<file path="config.mk">
export PLATFORM = ihp-sg13g2
export DESIGN_NAME = lru_priority_tracker
export DESIGN_NICKNAME = d
export VERILOG_FILES = /design/src/rtl/lru_priority_tracker.sv
export SDC_FILE = /design/constraint.sdc
export NUM_CORES = 1
export LEC_CHECK = 0
export ABC_AREA = 1
export BUFFER_PORTS_ARGS = -buffer_cell sg13g2_buf_1
export CAP_MARGIN = 20
export CORE_AREA = 20 20 83 86
export CTS_CLUSTER_DIAMETER = 30
export CTS_CLUSTER_SIZE = 5
export DETAILED_ROUTE_END_ITERATION = 10
export DIE_AREA = 0 0 103 106
export PLACE_DENSITY = 0.31
export REMOVE_ABC_BUFFERS = 1
export SLEW_MARGIN = 20
export SYNTH_ARGS = -nofsm -noshare
export SYNTH_HDL_FRONTEND = slang
export SYNTH_SLANG_ARGS = --single-unit
</file>
<file path="constraint.sdc">
create_clock -name clk -period 0.8 [get_ports clk]
set_input_delay 0.12 -clock clk [delete_from_list [all_inputs] [get_ports clk]]
set_output_delay 0.12 -clock clk [all_outputs]
set_load 0.01 [all_outputs]
</file>
<file path="src/rtl/lru_priority_tracker.sv">
// lru_priority_tracker
// Keeps the least-recently-granted priority ordering for one crossbar output
// port. Slot 0 of priority_array is the highest priority candidate. Each
// completed transfer moves its candidate to the lowest priority slot. While a
// multi-beat transfer is in progress the ordering is frozen and only the lock
// owner may continue.
//
// Ports:
//   clk            single clock, all state updates on the rising edge
//   rst_n          asynchronous active-low reset
//   prio_clear     synchronous restore of the reset ordering and lock state
//   grant_valid    one beat of grant_number is accepted downstream this cycle
//   grant_number   index of the granted candidate
//   grant_last     the accepted beat ends the transfer
//   priority_array registered ordering, slot 0 = highest priority
//   lock           registered, a multi-beat transfer is in progress
//   locked_number  registered, owner of the lock (meaningful while lock=1)
//   protocol_err   registered one-cycle pulse per illegal grant event
module lru_priority_tracker #(
    parameter  int candidate = 2,
    localparam int IDW       = $clog2(candidate)
) (
    input  logic           clk,
    input  logic           rst_n,
    input  logic           prio_clear,
    input  logic           grant_valid,
    input  logic [IDW-1:0] grant_number,
    input  logic           grant_last,
    output logic [IDW-1:0] priority_array [0:candidate-1],
    output logic           lock,
    output logic [IDW-1:0] locked_number,
    output logic           protocol_err
);

    typedef enum logic {
        IDLE   = 1'b0,
        LOCKED = 1'b1
    } state_t;

    // One extra bit so the candidate count itself is representable.
    localparam logic [IDW:0] CAND_L = (IDW+1)'(candidate);

    state_t         state_r;
    state_t         state_next_s;
    logic [IDW-1:0] owner_r;
    logic [IDW-1:0] owner_next_s;
    logic           err_r;
    logic           err_next_s;
    logic           commit_s;
    logic           legal_s;
    logic           past_s;
    logic [IDW-1:0] prio_r [0:candidate-1];
    logic [IDW-1:0] lru_s  [0:candidate-1];

    // An index is legal only when it names an existing candidate.
    function automatic logic is_legal(input logic [IDW-1:0] idx);
        return ({1'b0, idx} < CAND_L);
    endfunction

    // Next-state, lock owner, error pulse and commit decision.
    always_comb begin
        state_next_s = state_r;
        owner_next_s = owner_r;
        err_next_s   = 1'b0;
        commit_s     = 1'b0;
        legal_s      = is_legal(grant_number);
        if (prio_clear) begin
            // Clear wins; a same-cycle grant is silently discarded.
            state_next_s = IDLE;
            owner_next_s = '0;
        end else if (!grant_valid) begin
            state_next_s = state_r;
        end else if (!legal_s) begin
            err_next_s = 1'b1;
        end else begin
            case (state_r)
                IDLE: begin
                    if (grant_last) begin
                        commit_s = 1'b1;
                    end else begin
                        state_next_s = LOCKED;
                        owner_next_s = grant_number;
                    end
                end
                LOCKED: begin
                    if (grant_number != owner_r) begin
                        // Interloper: ignored, flagged, lock untouched.
                        err_next_s = 1'b1;
                    end else if (grant_last) begin
                        commit_s     = 1'b1;
                        state_next_s = IDLE;
                    end else begin
                        state_next_s = LOCKED;
                    end
                end
                default: begin
                    state_next_s = IDLE;
                    owner_next_s = '0;
                end
            endcase
        end
    end

    // LRU move-to-back: every slot at or after the granted entry takes its
    // successor, and the last slot receives the granted index. When the
    // granted index is already last the result equals the current array.
    always_comb begin
        past_s = 1'b0;
        for (int i = 0; i < candidate - 1; i++) begin
            past_s   = past_s | (prio_r[i] == grant_number);
            lru_s[i] = past_s ? prio_r[i+1] : prio_r[i];
        end
        lru_s[candidate-1] = grant_number;
    end

    // Control state registers.
    always_ff @(posedge clk or negedge rst_n) begin
        if (!rst_n) begin
            state_r <= IDLE;
            owner_r <= '0;
            err_r   <= 1'b0;
        end else begin
            state_r <= state_next_s;
            owner_r <= owner_next_s;
            err_r   <= err_next_s;
        end
    end

    // Priority ordering register.
    always_ff @(posedge clk or negedge rst_n) begin
        if (!rst_n) begin
            for (int i = 0; i < candidate; i++) begin
                prio_r[i] <= IDW'(i);
            end
        end else if (prio_clear) begin
            for (int i = 0; i < candidate; i++) begin
                prio_r[i] <= IDW'(i);
            end
        end else if (commit_s) begin
            prio_r <= lru_s;
        end else begin
            prio_r <= prio_r;
        end
    end

    // Outputs come straight from registers.
    always_comb begin
        for (int i = 0; i < candidate; i++) begin
            priority_array[i] = prio_r[i];
        end
    end

    assign lock          = (state_r == LOCKED);
    assign locked_number = owner_r;
    assign protocol_err  = err_r;

endmodule

</file>
==> impl_metrics.tcl, run 1 <==
set metrics [dict create \
    critical_path_class "flip-flop to flip-flop" \
    arrival_ps 730 \
    crit_required_ps 820 \
    wl_per_cell_um 20.4 \
    metal3_length_um 411 \
    nFillCells 280 \
    rsz0062_at_grt "no" \
    ant_nets 0 \
    p_leak_uw 0.198 \
    cts.repair.resized 0 \
    place_congestion 0.472 \
    slowest_stage "dfrbpq_1" \
    cts_sinks 5 \
    num_io_pins 11 \
    path_buf_inv 1 \
    min_period_ps 710 \
    diodes 0 \
    hp-start "grant_valid" \
    grt_usage_pct 1.52 \
    tns_ps 0 \
    fp.coreArea_sq_um 3770 \
    synthTopCellsByCount "dfrbpq_1 (5), nand2_1 (5), a21oi_1 (4), nand2_2 (4), inv_1 (3)" \
    drc_errors 0 \
    die_h_um 106 \
    grt_pass1_vias 269 \
    syn_area_per_cell_sq_um 15.4 \
    yosysSeqAreaShare_pct 48.2 \
    placed_area_sq_um 595 \
    r2r_end "priority_array[1]" \
    grt_max_degree 7 \
    setup_violations 0 \
    drive_above_1_share_pct 24.5 \
    synth_area_leader_cell "dfrbpq_1" \
    ys.flop_type "dfrbpq_1" \
    design_area_sq_um 628 \
    hold_viol 0 \
    initial_core_util_pct 13.5 \
    antenna_found_initial 0 \
    post-route-period-util_pct 88.7 \
    taps 0 \
    synth_top_area_share_pct 48.2 \
    cap_violations 0 \
    cts_buffer_depth 2 \
    dp_hpwl_um 872 \
    status "completed" \
    fp.dieArea_sq_um 10900 \
    critical_path.max_fanout 3 \
    cts_tree "done" \
    min_path_cells 3 \
    hold_ws_ps 187 \
    post-place-ws_ps 78.0 \
    clk_latency_ps 140 \
    postSynthCellCount 33 \
    fmax_mhz 1410 \
    vdd_drop_max_mv 0.525 \
    wl_metal4_um 0 \
    cts-root-buf "buf_2" \
    r2r_start "lock" \
    nNetsFinal 56 \
    syn_to_final_growth_pct 23.6 \
    r2r_cells 8 \
    numCtsBuffers 3 \
    r2r_slack_ps 90 \
    via_per_inst 4.94 \
    die_w_um 103 \
    via_count 242 \
    setup_ws_ps 90.3 \
    power_density_nw_per_um2 923 \
    relSlewSlack_pct 94.3 \
    first_iter_violations 5 \
    endpoint_kind "flip-flop" \
    htreeDepth 1 \
    hold_class "input port to flip-flop" \
    cts_hold_buf 0 \
    synthTopCellsByArea "dfrbpq_1 (48%), nand2_2 (8.6%), a21oi_1 (7.1%)" \
    io_buffers 10 \
    cpPeakStageDelay_ps 210 \
    grt_pass1_wl_um 1680 \
    dr.pass1.iters 2 \
    worst_pin_slew_ps 143 \
    path_clk_slew_ps 40 \
    ys_warn_count 1 \
    skew_ps 2.24 \
    routed_wl_um 1000 \
    metal2Wirelength_um 591 \
    crit_path_cell_trace "inv_4 -> a21oi_2 -> nand2_2 -> nand2_2 -> nand2_2 -> nand2_1 -> nand2_1 -> nand2_1" \
    drv_fanout 0 \
    worstHoldEndpoint "protocol_err" \
    yosysUniqueCellTypes 15 \
    syn_area_sq_um 508 \
    ys_seq_elements 5 \
    cp-start-kind "flip-flop" \
    path_delay_family "simple AND/OR/NAND/NOR gates" \
    postCtsSetupRepairBufs 0 \
    maxSlewViolCount 0 \
    rows 16 \
    overflow 0 \
]
## worst max path at each step
stage / from / endpoint / slack, ps / depth (start not counted)
after floorplan: locked_number / priority_array[1] / 110 / 7
after global placement: grant_number / priority_array[0] / 60 / 6
after detailed placement: grant_number / priority_array[1] / 80 / 9
after CTS: locked_number / priority_array[1] / 80 / 7
after global routing: locked_number / priority_array[1] / 5 / 7
final: lock / priority_array[1] / 90 / 8
## sequential cells by signal, summed over array words and instances, names as in the netlist
| register | cells |
|---|---|
| protocol_err | 1 |
| locked_number | 1 |
| priority_array | 2 |
| lock | 1 |
## cell usage in the layout (no fill, tap or decap)
| master | instances |
|---|---|
| buf_1 | 12 |
| nand2_1 | 5 |
| dfrbpq_1 | 5 |
| inv_1 | 4 |
| nand2_2 | 4 |
| a21oi_1 | 4 |
| buf_2 | 3 |
| nor3_1 | 2 |
| nand3_1 | 2 |
| inv_4 | 1 |
| a21oi_2 | 1 |
| inv_2 | 1 |
| nand2b_2 | 1 |
| inv_8 | 1 |
| o21ai_1 | 1 |
| nand2b_1 | 1 |
| nand4_1 | 1 |
## kinds of logic (layout without fill, tap and decap cells)
family	Yosys count	count (layout)	synth area share [%]
simple gates	16	16	29.6
compound gates	6	6	11.8
buf+inv	6	22	10.4
flops	5	5	48.2
## layout make-up
type,count,area (sq um),share of cell area [%]
clock buffer,3,27.2,4.34
clock inverter,1,5.44,0.867
inverter,6,52.6,8.38
multi-input combinational,22,210,33.5
sequential,5,245,39.0
timing repair buffer,12,87.1,13.9
## stage by stage
step | utilization (%) | total power (uW) | instances
5_1_grt | 16.6 | 608 | 49
2_1_floorplan | - | 412 | 33
4_1_cts | 16.6 | 585 | 49
3_5_place_dp | 15.8 | 447 | 45
3_3_place_gp | 15.8 | 449 | 45
6_report | 16.6 | 579 | 49
## power by group
part / switching (uW) / total (uW) / internal (uW)
combinational: 43.2 / 73.7 / 30.4
clock: 61.0 / 138 / 77.2
sequential: 7.93 / 367 / 359
## worst min-delay path: stages
cell and delay, ps:
buf_1 70, inv_1 60, nor3_1 50
## per-layer routing
metal	vias up	share of wire [%]	global-route usage, %
Metal4	0	0	0
Metal2	99	59	4.14
Metal1	143	-	-
Metal3	0	41	2.24
Metal5	-	0	0
Power figures use the tool's default switching activity.
==> inputs of run 2 (changes only) <==
- MAX_ROUTING_LAYER: unset -> Metal4
- SLEW_MARGIN: 20 -> unset
==> run 2 against run 1 <==
- combinational power about the same
- non-clock buffer count unchanged
- design area stayed put
- routed wire length fell by 1.0%
- sequential cell count stayed put
- clock power about the same
- count of clock-buffer cells in the layout is the same
- clock skew is essentially flat
- fmax rose by 0.11%
- setup slack improved by 0.75 ps
==> impl_metrics.tcl, run 2 (synthesis results as in run 1) <==
set metrics [dict create \
    nNetsFinal 56 \
    skew_ps 2.31 \
    grt_pass1_vias 270 \
    critical_path.max_fanout 3 \
    final_util_pct 16.6 \
    status "completed" \
    setup_violations 0 \
    nFillCells 280 \
    finalPower_uw 579 \
    final_common_cell "buf_1" \
    min_period_ps 709 \
    taps 0 \
    grt_usage_pct 2.14 \
    hold_ws_ps 189 \
    rsz0062_at_grt "no" \
    relSlewSlack_pct 94.5 \
    drc_errors 0 \
    r2r_slack_ps 90 \
    p_leak_uw 0.198 \
    first_iter_violations 4 \
    overflow 0 \
    design_area_sq_um 628 \
    place_congestion 0.579 \
    antenna_found_initial 0 \
    cap_violations 0 \
    critical_path_class "flip-flop to flip-flop" \
    syn_to_final_growth_pct 23.6 \
    dr.pass1.iters 2 \
    fp.coreArea_sq_um 3770 \
    crit_required_ps 820 \
    hold_viol 0 \
    post-route-period-util_pct 88.6 \
    vdd_drop_max_mv 0.525 \
    grt_pass1_wl_um 1680 \
    path_delay_family "simple AND/OR/NAND/NOR gates" \
    path_clk_slew_ps 40 \
    placed_area_sq_um 595 \
    via_per_inst 4.96 \
    crit_path_cell_trace "inv_4 -> a21oi_2 -> nand2_2 -> nand2_2 -> nand2_2 -> nand2_1 -> nand2_1 -> nand2_1" \
    endpoint_kind "flip-flop" \
    rows 16 \
    hold_class "input port to flip-flop" \
    tns_ps 0 \
    cp-start-kind "flip-flop" \
    wl_per_cell_um 20.2 \
    cts.repair.resized 0 \
    die_h_um 106 \
    grt_max_degree 7 \
    numCtsBuffers 3 \
    die_w_um 103 \
    cts_tree "done" \
    path_buf_inv 1 \
    htreeDepth 1 \
    fmax_mhz 1410 \
    num_io_pins 11 \
    dp_hpwl_um 872 \
    arrival_ps 730 \
    fp.dieArea_sq_um 10900 \
    routed_wl_um 992 \
    diodes 0 \
    worst_pin_slew_ps 138 \
    largest_reg_flops 2 \
    via_count 243 \
    io_buffers 10 \
    clk_latency_ps 140 \
    drv_fanout 0 \
    maxSlewViolCount 0 \
    drive_above_1_share_pct 24.5 \
    postCtsSetupRepairBufs 0 \
    final_cell_mix "buf_1 (12), nand2_1 (5), dfrbpq_1 (5)" \
    slowest_stage "dfrbpq_1" \
    cts_buffer_depth 2 \
    power_density_nw_per_um2 922 \
    ant_nets 0 \
    cts_hold_buf 0 \
    cts-root-buf "buf_2" \
    cpPeakStageDelay_ps 210 \
    cts_sinks 5 \
    initial_core_util_pct 13.5 \
]
==> run 2: area by class of cell <==
cell class	instances	area, sq um	share of cell area (%)
flip-flops and latches	5	245	39.0
multi-input cells	22	210	33.5
repair buffers	12	87.1	13.9
inverters	6	52.6	8.38
clock buffers	3	27.2	4.34
clock inverters	1	5.44	0.867
==> run 2: final timing paths <==
check | start | depth (start not counted) | endpoint
min reg2reg | priority_array[1] | 2 | priority_array[1]
min in group asynchronous | rst_n | 1 | locked_number
max reg2reg | lock | 8 | priority_array[1]
max | lock | 8 | priority_array[1]
max in group asynchronous | rst_n | 1 | priority_array[1]
min | grant_valid | 3 | protocol_err
==> run 2: routing by layer <==
layer | wire [um] | vias to the layer above | track usage [%]
Metal3 | 416 | 0 | 2.24
Metal2 | 575 | 100 | 4.14
Metal1 | - | 143 | -
Metal5 | 0 | - | -
Metal4 | 0 | 0 | 0
==> run 2: power breakdown <==
group          internal [uW]  switching [uW]
Combinational           30.4            43.1
Clock                   77.2            61.1
Sequential               359            7.91
==> run 2: worst register-to-register path: cells and delay by family (launching register included) <==
family                 cells  stage delay, ps
AOI/OAI and AO/OA          1              70
and+or+nand+nor            6             280
buffers and inverters      1              30
DFF                        1             210
==> run 2: metrics by stage <==
step	instances	setup slack [ps]
2_1_floorplan	33	110
3_3_place_gp	45	60.7
3_5_place_dp	45	78.0
4_1_cts	49	83.8
5_1_grt	49	5.20
6_report	49	91.0
